### config.mk
export PLATFORM = asap7
export DESIGN_NAME = ptr_sync_gray
export DESIGN_NICKNAME = d
export VERILOG_FILES = /design/src/rtl/ptr_sync_gray.sv
export SDC_FILE = /design/constraint.sdc
export NUM_CORES = 1
export LEC_CHECK = 0
export ABC_CLOCK_PERIOD_IN_PS = 544
export BUFFER_PORTS_ARGS = -buffer_cell BUFx2_ASAP7_75t_R
export CAP_MARGIN = 20
export CORE_ASPECT_RATIO = 0.6
export CORE_MARGIN = 1
export CORE_UTILIZATION = 50
export CORNER = TC
export CTS_BUF_LIST = BUFx4_ASAP7_75t_R
export CTS_CLUSTER_DIAMETER = 15
export DETAILED_ROUTE_END_ITERATION = 10
export PLACE_DENSITY = 0.79
export SETUP_SLACK_MARGIN = 50.0
export SLEW_MARGIN = 40
export SYNTH_ARGS = -nofsm -noshare
export SYNTH_HDL_FRONTEND = slang
export SYNTH_SLANG_ARGS = --single-unit
### constraint.sdc
# times in ps, capacitances in fF
create_clock -name wclk -period 544 [get_ports wclk]
set_clock_uncertainty 20 [all_clocks]
set_input_delay 0 -clock wclk [delete_from_list [all_inputs] [get_ports wclk]]
set_output_delay 0 -clock wclk [all_outputs]
set_load 5 [all_outputs]
### src/rtl/ptr_sync_gray.sv
// ptr_sync_gray: brings a gray-coded pointer from a foreign clock domain into
// wclk through a SYNC_STAGES-deep flop chain, converts it to binary and reports
// the per-cycle modular advance (step) with a one-cycle update strobe.
// A FILL/LOAD priming sequence after reset takes the first synchronised value
// as the baseline, so a nonzero foreign pointer at reset release is not
// reported as an advance.
// Optional step checker: define PTR_SYNC_STEP_CHK_EN to build a sticky
// step_err flag that is set when an advance exceeds MAX_STEP.
module ptr_sync_gray #(
    parameter int PTR_W       = 4,
    parameter int SYNC_STAGES = 2,
    parameter int MAX_STEP    = 1
) (
    input  logic             wclk,
    input  logic             wrst_n,
    input  logic [PTR_W-1:0] rptr,
    input  logic             err_clr,
    output logic [PTR_W-1:0] wq2_rptr,
    output logic [PTR_W-1:0] wq_rptr_bin,
    output logic [PTR_W-1:0] wq_rptr_step,
    output logic             wq_rptr_upd,
    output logic             step_err
);

    // Elaboration-time guard on the parameter ranges the structure relies on.
    if (PTR_W < 2 || SYNC_STAGES < 2 || MAX_STEP < 0) begin : g_bad_param
        $error("ptr_sync_gray: PTR_W and SYNC_STAGES must be >= 2, MAX_STEP >= 0");
    end

    localparam int               CNT_W    = $clog2(SYNC_STAGES);
    localparam logic [CNT_W-1:0] CNT_LAST = CNT_W'(SYNC_STAGES - 1);

    typedef enum logic [1:0] {
        FILL = 2'd0,
        LOAD = 2'd1,
        RUN  = 2'd2
    } state_t;

    logic [SYNC_STAGES-1:0][PTR_W-1:0] sync_q;
    logic [PTR_W-1:0]                  bin_d;
    logic [PTR_W-1:0]                  diff_d;
    state_t                            state_q;
    logic [CNT_W-1:0]                  cnt_q;
    logic [PTR_W-1:0]                  bin_q;
    logic [PTR_W-1:0]                  step_q;
    logic                              upd_q;

    // Synchroniser chain: stage 0 samples the foreign pointer, each later
    // stage copies its predecessor. Only the last stage is used downstream.
    always_ff @(posedge wclk or negedge wrst_n) begin
        if (!wrst_n) begin
            sync_q <= '0;
        end else begin
            sync_q <= {sync_q[SYNC_STAGES-2:0], rptr};
        end
    end

    assign wq2_rptr = sync_q[SYNC_STAGES-1];

    // Gray to binary: bit i is the XOR of all gray bits from the MSB down to i.
    always_comb begin
        bin_d = '0;
        for (int i = 0; i < PTR_W; i++) begin
            bin_d[i] = ^(wq2_rptr >> i);
        end
    end

    // Advance since the last registered binary value; wraps modulo 2^PTR_W.
    assign diff_d = bin_d - bin_q;

    // Priming FSM with registered outputs. FILL waits until the chain holds a
    // sampled value, LOAD captures it as baseline without reporting a step,
    // RUN tracks the pointer and reports every advance for one cycle.
    always_ff @(posedge wclk or negedge wrst_n) begin
        if (!wrst_n) begin
            state_q <= FILL;
            cnt_q   <= '0;
            bin_q   <= '0;
            step_q  <= '0;
            upd_q   <= 1'b0;
        end else begin
            case (state_q)
                FILL: begin
                    cnt_q  <= cnt_q + CNT_W'(1);
                    step_q <= '0;
                    upd_q  <= 1'b0;
                    if (cnt_q == CNT_LAST) begin
                        state_q <= LOAD;
                    end
                end
                LOAD: begin
                    bin_q   <= bin_d;
                    step_q  <= '0;
                    upd_q   <= 1'b0;
                    state_q <= RUN;
                end
                RUN: begin
                    bin_q  <= bin_d;
                    step_q <= diff_d;
                    upd_q  <= |diff_d;
                end
                default: begin
                    state_q <= FILL;
                    cnt_q   <= '0;
                    step_q  <= '0;
                    upd_q   <= 1'b0;
                end
            endcase
        end
    end

    assign wq_rptr_bin  = bin_q;
    assign wq_rptr_step = step_q;
    assign wq_rptr_upd  = upd_q;

`ifdef PTR_SYNC_STEP_CHK_EN
    localparam logic [PTR_W-1:0] MAX_STEP_W = PTR_W'(MAX_STEP);

    logic step_big;
    logic step_err_q;

    // The check looks at the registered step, so the flag rises one edge
    // after the offending step is presented.
    assign step_big = (state_q == RUN) && (step_q > MAX_STEP_W);

    // Sticky error flag; a new violation takes priority over a clear.
    always_ff @(posedge wclk or negedge wrst_n) begin
        if (!wrst_n) begin
            step_err_q <= 1'b0;
        end else if (step_big) begin
            step_err_q <= 1'b1;
        end else if (err_clr) begin
            step_err_q <= 1'b0;
        end
    end

    assign step_err = step_err_q;
`else
    logic unused_err_clr;

    assign unused_err_clr = err_clr;
    assign step_err       = 1'b0;
`endif

endmodule

==> key figures, run 1 <==
Clock tree
  – Clk buf depth: 2
  – H-tree Lvls: 1
  – Clock slew at reported path FFs: 22 ps
  – Clock Sinks: 20
  – Setup bufs post-CTS: 0
  – TritonCTS buffer count: 3
  – CTS root buffer: BUFx4
  – TritonCTS clock tree: done
  – Later-pin clock latency in the skew report: 52 ps

Pwr
  – Static Leakage: 12.0 nW
  – Pint: 75.2 uW
  – NetSw: 41.5 uW
  – Tot Pwr: 117 uW
  – Flop pwr share: 40.9%
  – Clock Power Share: 20.5%
  – Sw frac: 35.5%
  – PwrDens: 6240 nW/um2
  – Worst ir drop on vdd: 1310 uV
  – Logic pwr share: 38.5%

Place
  – Placed inst area: 16.5 um2
  – Detail Placement HPWL: 151 um
  – Worst setup slack after placement: 123 ps
  – Placer Congestion: 0.486
  – Port bufs: 18
  – Placed cell count: 149

Timing
  – Final hold vios: 0
  – Final setup fails: 0
  – Final Hold Slack: 12.2 ps
  – Max Clock Freq: 2370 MHz
  – Worst-Margin Slew: 88.4 ps
  – Crit path time final: 421 ps
  – Setup TNS: 0 ps
  – Final Cycle Share: 77.4%
  – Slew Viols, Final: 0
  – RSZ-0062 raised after global routing: no
  – Final Worst Setup Slack: 123 ps
  – Worst relative slew slack: 72.4%

Worst setup path
  – CP Capture Type: flop
  – Crit path max fanout: 5
  – Worst Path Arrival: 439 ps
  – RR Startpoint: wq2_rptr[3]
  – CP delay by family, top: XOR/XNOR gates
  – CP required: 562 ps
  – Buf/Inv on CP: 0
  – CP Class: reg2reg
  – Startpoint types: flop
  – Worst path cell trace: XNOR2x1 > XNOR2x2 > XNOR2x1 > OR2x4 > FAx1 > XNOR2x2 > XNOR2x2 > AND2x2 > OR3x1 > AO211x2
  – CP max stage cell: DFFASRHQNx1
  – FF-to-FF setup slack: 123 ps
  – Cell mode on critical path: XNOR2x2
  – Reg2Reg Capture Point: wq_rptr_upd
  – FF-to-FF path depth: 10
  – Slowest Stage Delay on Critical Path: 77 ps

Synth
  – Top cell type by total area after synthesis: DFFASRHQNx1
  – Main area contributors after synthesis: DFFASRHQNx1, INVx1, XNOR2x2
  – Yosys cell types: 24
  – Commonest cells post-synth: DFFASRHQNx1, INVx1, BUFx2, OA21x2, XNOR2x2
  – Syn_area_per_cell: 0.156 um2
  – Register area share after synthesis: 54.2%
  – Synth warn: 1
  – Async set or reset register ratio after synthesis: 100%
  – Synthesized area: 14.0 um2
  – Flops & latches, synth: 20
  – Dominant synthesized flop cell: DFFASRHQNx1
  – Top-area cell type share of the netlist area: 54.2%
  – Post-Synthesis Cells: 90

Layout
  – Fraction of layout cells with a size suffix above 1: 46.7%
  – # diodes: 0
  – Fin util: 72.7%
  – Layout area overhead: 33.6%
  – Post-layout instance area: 18.7 um2
  – Post-route insts no fill: 178
  – Final net count: 159

Min path
  – Hold Path Class: in2reg
  – WHS Endpoint: sync_q[0]
  – Hold Path Cell Cnt: 6
  – Worst Hold Launch: rptr[0]

Detailed routing
  – Initial DRT Pass Iterations: 4
  – DRC: 0
  – Routed WL per cell: 1.20 um
  – Total number of vias: 898
  – 1st-iter DRT viols: 12
  – Vias per cell: 5.04
  – DRT antenna net count: 0
  – Total routed wirelength: 214 um

Floorplanning
  – Core box area: 25.7 um2
  – Boundary Pins: 21
  – Number of core rows: 14
  – Chip width: 8.83 um
  – Die area: 53.8 um2
  – Chip Height: 6.10 um
  – Initial Util: 54.4%

GRT
  – First-pass GRT wire length: 357 um
  – Grt ovf: 0
  – Largest net degree at the start of global routing: 21
  – Vias in the first global route: 928
  – Tot GR Track Use: 5.41%

Job
  – Number of max-cap violations: 0

Run status
  – Status: finished, final reports clean
placed cells by master (no fill, tap or decap):
master | netlist | layout
BUFx2 | 6 | 43
AO21x2 | 1 | 1
TIELOx1 | 1 | 1
TIEHIx1 | 1 | 20
OA211x2 | 1 | 1
OR2x2 | 2 | 2
NAND2x1 | 4 | 4
XNOR2x2 | 5 | 5
FAx1 | 1 | 1
XOR2x2 | 2 | 2
OAI21x1 | 1 | 1
NOR3x1 | 1 | 1
AO21x1 | 1 | 1
DFFASRHQNx1 | 20 | 20
OA21x2 | 6 | 6
AND2x2 | 3 | 3
INVx1 | 20 | 20
BUFx4 | 0 | 3
AO211x2 | 1 | 1
OR3x1 | 2 | 2
INVx2 | 0 | 1
XNOR2x1 | 3 | 3
OR2x4 | 1 | 1
MAJx2 | 1 | 1
NOR2x1 | 2 | 2
AND3x1 | 4 | 4
cell type report:
type,count,area [um2]
Tie cell,21,0.919
Clock inverter,1,0.0583
Clock buffer,3,0.306
Sequential cell,20,7.58
Fill cell,121,7.01
Inverter,20,0.875
Multi-Input combinational cell,42,5.02
Tap cell,28,0.816
Timing Repair Buffer,43,3.13
worst max path at each step:
| stage | start | to | slack, ps | cells after the start |
|---|---|---|---|---|
| floorplan | wq2_rptr[3] | wq_rptr_upd | 137 | 10 |
| global placement | wq2_rptr[3] | wq_rptr_upd | 127 | 10 |
| detailed placement | wq2_rptr[3] | wq_rptr_upd | 123 | 10 |
| CTS | wq2_rptr[3] | wq_rptr_upd | 121 | 10 |
| global route | wq2_rptr[3] | wq_rptr_upd | 112 | 10 |
| finish | wq2_rptr[3] | wq_rptr_upd | 123 | 10 |
logic make-up (layout without fill, tap and decap cells):
family / Yosys count / count (layout) / share of synthesized area (%)
buffers and inverters: 26 / 67 / 9.38
DFF: 20 / 20 / 54.2
and+or+nand+nor: 19 / 19 / 12.6
AOI/OAI and AO/OA: 11 / 11 / 9.06
xor gates and xnor gates: 10 / 10 / 11.8
adders and majority gates: 2 / 2 / 2.40
other: 2 / 21 / 0.625
tightest hold or removal path, stage by stage:
cell and delay (ps):
BUFx2 15, BUFx2 17, BUFx2 17, BUFx2 17, BUFx2 17, BUFx2 17
state kept, by name, indices dropped and copies added (netlist names):
signal        count
wq_rptr_upd       1
wq2_rptr          4
sync_q            4
wq_rptr_bin       4
cnt_q             1
wq_rptr_step      4
state_q           2
metal layers:
| metal | wire, um | share of wire (%) | global-route usage, % |
|---|---|---|---|
| M6 | 0 | 0 | 0 |
| M4 | 21 | 9.8 | 3.29 |
| M3 | 111 | 52 | 12.2 |
| M5 | 11 | 5.1 | 2.33 |
| M7 | 0 | 0 | 0 |
| M2 | 70 | 33 | 8.78 |
timing repair:
| action | 4_1_cts | 5_1_grt |
|---|---|---|
| hold endpoints to repair | 24 | 0 |
| hold buffers | 25 | 0 |
| gates resized for setup | 0 | 0 |
power by group through the flow:
stage	Sequential (mW)	Clock, mW	Combinational (mW)
2_1_floorplan	0.0484	0	0.0338
3_3_place_gp	0.0487	0	0.0419
3_5_place_dp	0.0489	0	0.0423
4_1_cts	0.0478	0.0243	0.0453
5_1_grt	0.0482	0.0257	0.0470
6_report	0.0478	0.0240	0.0450
No activity file was read; power rests on OpenSTA's default activity.
==> run 2: changes to the inputs <==
- ABC_CLOCK_PERIOD_IN_PS: 544 -> 400
- clock period: 544 -> 400 ps (I/O delays scaled with it)
==> run 2 against run 1 <==
  * Sequential power rose by 36%
  * Final area up 3.4%
  * First-iteration DRC count down 75%
  * Power increased by 41%
  * Critical path type unchanged
  * Critical endpoint unchanged
  * Highest routed layer unchanged
==> key figures, run 2 (same netlist as run 1, synthesis figures left out) <==
Worst setup path
  – CP required: 416 ps (was 562 ps)
  – Reg2Reg Capture Point: wq_rptr_upd (unchanged)
  – FF-to-FF setup slack: 20 ps (was 123 ps)
  – CP Capture Type: flop (unchanged)
  – CP Class: reg2reg (unchanged)
  – Crit path max fanout: 2 (was 5)
  – RR Startpoint: wq2_rptr[2] (was wq2_rptr[3])
  – FF-to-FF path depth: 10 (unchanged)
  – Worst Path Arrival: 396 ps (was 439 ps)
  – Startpoint types: flop (unchanged)

Place
  – Placer Congestion: 0.487 (was 0.486)
  – Worst setup slack after placement: 10.5 ps (was 123 ps)
  – Placed cell count: 152 (was 149)
  – Detail Placement HPWL: 152 um (was 151 um)
  – Port bufs: 18 (unchanged)
  – Placed inst area: 16.8 um2 (was 16.5 um2)

Detailed routing
  – DRT antenna net count: 0 (unchanged)
  – Vias per cell: 5.06 (was 5.04)
  – Total routed wirelength: 222 um (was 214 um)
  – 1st-iter DRT viols: 3 (was 12)
  – DRC: 0 (unchanged)
  – Routed WL per cell: 1.21 um (was 1.20 um)
  – Initial DRT Pass Iterations: 2 (was 4)
  – Total number of vias: 931 (was 898)

Layout
  – Commonest non-fill, non-tap cell in the layout: BUFx2 (unchanged)
  – Layout area overhead: 38.2% (was 33.6%)
  – # diodes: 0 (unchanged)
  – Post-layout instance area: 19.3 um2 (was 18.7 um2)
  – Commonest cells after routing, fill and taps aside: BUFx2, INVx1, DFFASRHQNx1, TIEHIx1 (was BUFx2, INVx1, DFFASRHQNx1, TIEHIx1, OA21x2)
  – Post-route insts no fill: 184 (was 178)
  – Final net count: 165 (was 159)
  – Fin util: 75.2% (was 72.7%)
  – Fraction of layout cells with a size suffix above 1: 48.7% (was 46.7%)

Floorplanning
  – Initial Util: 54.4% (unchanged)
  – Core box area: 25.7 um2 (unchanged)
  – Die area: 53.8 um2 (unchanged)
  – Boundary Pins: 21 (unchanged)
  – Chip width: 8.83 um (unchanged)
  – Chip Height: 6.10 um (unchanged)
  – Number of core rows: 14 (unchanged)

Run status
  – Status: finished, final reports clean (unchanged)

Clock tree
  – Later-pin clock latency in the skew report: 52 ps (about the same)
  – Clock slew at reported path FFs: 22 ps (about the same)
  – TritonCTS clock tree: done (unchanged)
  – Clock Sinks: 20 (unchanged)
  – Clk buf depth: 2 (unchanged)
  – TritonCTS buffer count: 3 (unchanged)
  – H-tree Lvls: 1 (unchanged)
  – CTS root buffer: BUFx4 (unchanged)

Timing
  – Crit path time final: 380 ps (was 421 ps)
  – RSZ-0062 raised after global routing: yes (was no)
  – Final Worst Setup Slack: 20.2 ps (was 123 ps)
  – Worst-Margin Slew: 84.0 ps (was 88.4 ps)
  – Final Cycle Share: 94.9% (was 77.4%)
  – Final Hold Slack: 11.0 ps (was 12.2 ps)
  – Max Clock Freq: 2630 MHz (was 2370 MHz)
  – Final hold vios: 0 (unchanged)
  – Worst relative slew slack: 73.8% (was 72.4%)
  – Setup TNS: 0 ps (unchanged)
  – Slew Viols, Final: 0 (unchanged)
  – Final setup fails: 0 (unchanged)

Pwr
  – PwrDens: 8480 nW/um2 (was 6240 nW/um2)
  – Tot Pwr: 164 uW (was 117 uW)
  – Static Leakage: 12.8 nW (was 12.0 nW)
  – Worst ir drop on vdd: 1700 uV (was 1310 uV)

GRT
  – Tot GR Track Use: 5.79% (was 5.41%)
  – Gr busiest metal: M3 (unchanged)
  – First-pass GRT wire length: 382 um (was 357 um)
  – M4 Use GR: 3.37% (was 3.29%)
  – Largest net degree at the start of global routing: 21 (unchanged)
  – M3 usage: 12.7% (was 12.2%)
  – Grt ovf: 0 (unchanged)
  – M2 GRT Util: 10.2% (was 8.78%)
  – Vias in the first global route: 929 (was 928)

Min path
  – Hold Path Class: in2reg (unchanged)
  – WHS Endpoint: sync_q[0] (unchanged)
  – Worst Hold Launch: rptr[0] (unchanged)
  – Hold Path Cell Cnt: 6 (unchanged)

Job
  – Number of max-cap violations: 0 (unchanged)
==> run 2: changes by cell type in the layout (fill, tap and decap cells not counted) <==
cell | previous run | this run
BUFx3 | 0 | 6
OR2x6 | 0 | 1
OR2x4 | 1 | 0
AND2x4 | 0 | 1
AND2x2 | 3 | 2
==> run 2: routing by layer <==
metal / routed length (um) / vias to the layer above
M7: 0 / -
M6: 0 / 0
M5: 8 / 0
M4: 29 / 12
M3: 116 / 58
M2: 68 / 496
M1: - / 365
==> run 2: critical path, cell delays in order (launching register included) <==
cell         delay, ps
DFFASRHQNx1         67
XNOR2x1             30
XNOR2x2             42
XNOR2x1             24
OR2x6               29
FAx1                24
XNOR2x2             42
XNOR2x2             29
AND2x4              19
OR3x1               16
AO211x2             21
==> run 2: report_power, final <==
part | internal, mW | switching (mW) | total [mW] | leakage (nW)
registers | 0.0593 | 0.00569 | 0.0650 | 3.57
logic | 0.0325 | 0.0340 | 0.0665 | 8.77
clock network | 0.0143 | 0.0184 | 0.0326 | 0.409
==> run 2: area by class of cell <==
cell class,count,area [um2]
clock inverters,1,0.0583
tie cells,21,0.919
fillers,118,6.37
clock buffers,3,0.306
repair buffers,49,3.66
inverters,20,0.875
well taps,28,0.816
multi-input cells,42,5.13
flip-flops and latches,20,7.58
==> run 2: worst max path at each step <==
stage           startpoint           to  slack [ps]
2_1_floorplan  wq2_rptr[3]  wq_rptr_upd          -1
3_3_place_gp   wq2_rptr[2]  wq_rptr_upd          15
3_5_place_dp   wq2_rptr[2]  wq_rptr_upd          10
4_1_cts        wq2_rptr[2]  wq_rptr_upd          19
5_1_grt        wq2_rptr[2]  wq_rptr_upd          11
6_report       wq2_rptr[2]  wq_rptr_upd          20
==> run 2: timing repair <==
action | CTS | global route
hold buffers | 25 | 0
endpoints found under the hold margin | 24 | 0
gates resized for setup | 0 | 1
pin swaps | 3 | 1
setup endpoints to repair | 2 | 2
setup buffers | 2 | 1
==> run 3: changes to the inputs <==
- ABC_AREA: default -> 1
==> run 3 against run 2 <==
  * Worst hold slack better by 2.2 ps
  * Critical path depth is 2 lower
  * Flip-flop and latch count stayed put
  * Via count is 2.6% lower
  * Sequential share of layout area hardly changed
  * Die area is 3.0% higher
==> key figures, run 3 <==
Worst setup path
  – RR Startpoint: wq2_rptr[3] (was wq2_rptr[2])
  – CP Class: reg2reg (unchanged)
  – CP Capture Type: flop (unchanged)
  – Worst Path Arrival: 354 ps (was 396 ps)
  – Startpoint types: flop (unchanged)
  – Setup crit end: wq_rptr_upd (unchanged)
  – Reg2Reg Capture Point: wq_rptr_upd (unchanged)
  – CP required: 427 ps (was 416 ps)
  – FF-to-FF setup slack: 73 ps (was 20 ps)
  – Crit path max fanout: 5 (was 2)
  – CP Launch Point: wq2_rptr[3] (was wq2_rptr[2])
  – FF-to-FF path depth: 8 (was 10)

Floorplanning
  – Number of core rows: 15 (was 14)
  – Chip Height: 6.18 um (was 6.10 um)
  – Die area: 55.5 um2 (was 53.8 um2)
  – Initial Util: 52.1% (was 54.4%)
  – Boundary Pins: 21 (unchanged)
  – Core box area: 28.0 um2 (was 25.7 um2)
  – Chip width: 8.97 um (was 8.83 um)

Layout
  – Final net count: 169 (was 165)
  – Fin util: 69.2% (was 75.2%)
  – Commonest cells after routing, fill and taps aside: BUFx2, INVx1, DFFASRHQNx1, TIEHIx1, NOR2x1 (was BUFx2, INVx1, DFFASRHQNx1, TIEHIx1)
  – Fraction of layout cells with a size suffix above 1: 38.4% (was 48.7%)
  – Layout area overhead: 32.8% (was 38.2%)
  – Fillers: 148 (was 118)
  – # diodes: 0 (unchanged)
  – Commonest non-fill, non-tap cell in the layout: BUFx2 (unchanged)

Place
  – Placer Congestion: 0.487 (about the same)
  – Port bufs: 18 (unchanged)
  – Detail Placement HPWL: 156 um (was 152 um)

Timing
  – Final hold vios: 0 (unchanged)
  – Worst relative slew slack: 73.4% (was 73.8%)
  – Final Hold Slack: 13.3 ps (was 11.0 ps)
  – Slew Viols, Final: 0 (unchanged)
  – Max Clock Freq: 3060 MHz (was 2630 MHz)
  – Setup TNS: 0 ps (unchanged)
  – Final Cycle Share: 81.7% (was 94.9%)
  – Final setup fails: 0 (unchanged)
  – Crit path time final: 327 ps (was 380 ps)
  – RSZ-0062 raised after global routing: no (was yes)
  – Worst-Margin Slew: 85.2 ps (was 84.0 ps)

Pwr
  – Logic pwr share: 38.6% (was 40.5%)
  – Worst ir drop on vdd: 1760 uV (was 1700 uV)
  – Flop pwr share: 41.5% (was 39.6%)
  – NetSw: 55.2 uW (was 58.0 uW)
  – Sw frac: 36.8% (was 35.4%)
  – PwrDens: 7760 nW/um2 (was 8480 nW/um2)
  – Pint: 95.0 uW (was 106 uW)
  – Static Leakage: 11.9 nW (was 12.8 nW)
  – Tot Pwr: 150 uW (was 164 uW)
  – Clock Power Share: 19.9% (about the same)

Clock tree
  – TritonCTS buffer count: 3 (unchanged)
  – Later-pin clock latency in the skew report: 51 ps (was 52 ps)
  – Clock slew at reported path FFs: 20 ps (was 22 ps)
  – Clk buf depth: 2 (unchanged)
  – Hold_buf cts: 25 (unchanged)
  – Setup bufs post-CTS: 0 (was 2)
  – TritonCTS clock tree: done (unchanged)
  – H-tree Lvls: 1 (unchanged)
  – Post-CTS resize count: 0 (unchanged)
  – CTS root buffer: BUFx4 (unchanged)
  – Clock Sinks: 20 (unchanged)

Synth
  – Commonest cells post-synth: INVx1, DFFASRHQNx1, NOR2x1 (was DFFASRHQNx1, INVx1, BUFx2, OA21x2, XNOR2x2)
  – Dominant synthesized flop cell: DFFASRHQNx1 (unchanged)
  – Syn_area_per_cell: 0.147 um2 (was 0.156 um2)
  – Post-Synthesis Cells: 99 (was 90)
  – Synthesized area: 14.6 um2 (was 14.0 um2)
  – Main area contributors after synthesis: DFFASRHQNx1, XOR2x2, NOR2x1 (was DFFASRHQNx1, INVx1, XNOR2x2)
  – Top cell type by total area after synthesis: DFFASRHQNx1 (unchanged)
  – Register area share after synthesis: 52.0% (was 54.2%)
  – Async set or reset register ratio after synthesis: 100% (unchanged)
  – Cell with the most instances after synthesis: INVx1
  – Yosys cell types: 16 (was 24)
  – Top-area cell type share of the netlist area: 52.0% (was 54.2%)
  – Synth warn: 1 (unchanged)
  – Flops & latches, synth: 20 (unchanged)

Min path
  – Hold Path Class: in2reg (unchanged)

Detailed routing
  – DRC: 0 (unchanged)
  – Vias per cell: 4.80 (was 5.06)
  – Total number of vias: 907 (was 931)
  – Initial DRT Pass Iterations: 2 (unchanged)
  – DRT antenna net count: 0 (unchanged)
  – 1st-iter DRT viols: 5 (was 3)
  – Total routed wirelength: 206 um (was 222 um)
  – Routed WL per cell: 1.09 um (was 1.21 um)

GRT
  – Tot GR Track Use: 5.27% (was 5.79%)
  – Largest net degree at the start of global routing: 21 (unchanged)
  – Vias in the first global route: 894 (was 929)
  – First-pass GRT wire length: 363 um (was 382 um)
  – Grt ovf: 0 (unchanged)

Job
  – Number of max-cap violations: 0 (unchanged)

Run status
  – Status: finished, final reports clean (unchanged)
==> run 3: cell count changes after synthesis, moves of 3 or more <==
cell,change
NOR2x1,+10
AOI21x1,+5
OA21x2,-6
XOR2x2,+5
AO21x1,+4
INVx1,+3
NOR2x2,+3
XNOR2x1,-3
==> run 3: layer usage <==
layer	up-vias	wire, um	global-route usage, %
M3	35	109	11.9
M2	479	69	9.13
M6	0	0	0
M1	379	-	-
M5	0	11	2.04
M7	-	0	0
M4	14	16	2.73
==> run 3: critical path: stages (launching register included) <==
cell and delay (ps):
DFFASRHQNx1 81, XOR2x2 55, XOR2x2 36, INVx1 20
FAx1 25, XOR2x2 43, NOR2x2 12, AOI21x1 17
OAI21x1 12
==> run 3: how the worst min path moves through the flow <==
stage	startpoint	end	slack (ps)	depth (start not counted)
after floorplan	wrst_n	cnt_q	-41	0
after detailed placement	rptr[1]	sync_q[1]	-15	1
after global placement	rptr[0]	sync_q[0]	-14	1
after global routing	rptr[3]	sync_q[3]	12	6
final	rptr[0]	sync_q[0]	13	6
after CTS	rptr[0]	sync_q[0]	12	6
==> run 3: through the flow <==
step	cell area [um2]	setup WS, ps	instances
2_1_floorplan	15.4	85.3	118
3_3_place_gp	17.2	78.2	161
3_5_place_dp	17.2	70.4	161
4_1_cts	19.4	71.1	189
5_1_grt	19.4	62.0	189
6_report	19.4	73.1	189
==> run 3: cell families after synthesis <==
| family | share of synthesized area, % |
|---|---|
| buffers and inverters | 9.40 |
| AND/OR/NAND/NOR | 16.2 |
| flip-flops | 52.0 |
| AO/OA/AOI/OAI | 9.40 |
| XOR/XNOR | 11.0 |
| other | 0.600 |
| adder cells (fa/ha/maj) | 1.40 |
==> run 3: power by group through the flow <==
stage	clock [mW]	sequential, mW	combinational (mW)
2_1_floorplan	0	0.0633	0.0438
3_3_place_gp	0	0.0636	0.0536
3_5_place_dp	0	0.0638	0.0544
4_1_cts	0.0306	0.0624	0.0584
5_1_grt	0.0319	0.0628	0.0606
6_report	0.0299	0.0623	0.0579
==> run 3: final cells by class <==
class	instances	area (um2)	area share, %
Clock buffer	3	0.306	1.58
Inverter	23	1.01	5.20
Multi-Input combinational cell	49	5.54	28.6
Sequential cell	20	7.58	39.2
Tap cell	30	0.875	4.52
Tie cell	21	0.919	4.74
Timing Repair Buffer	43	3.13	16.2
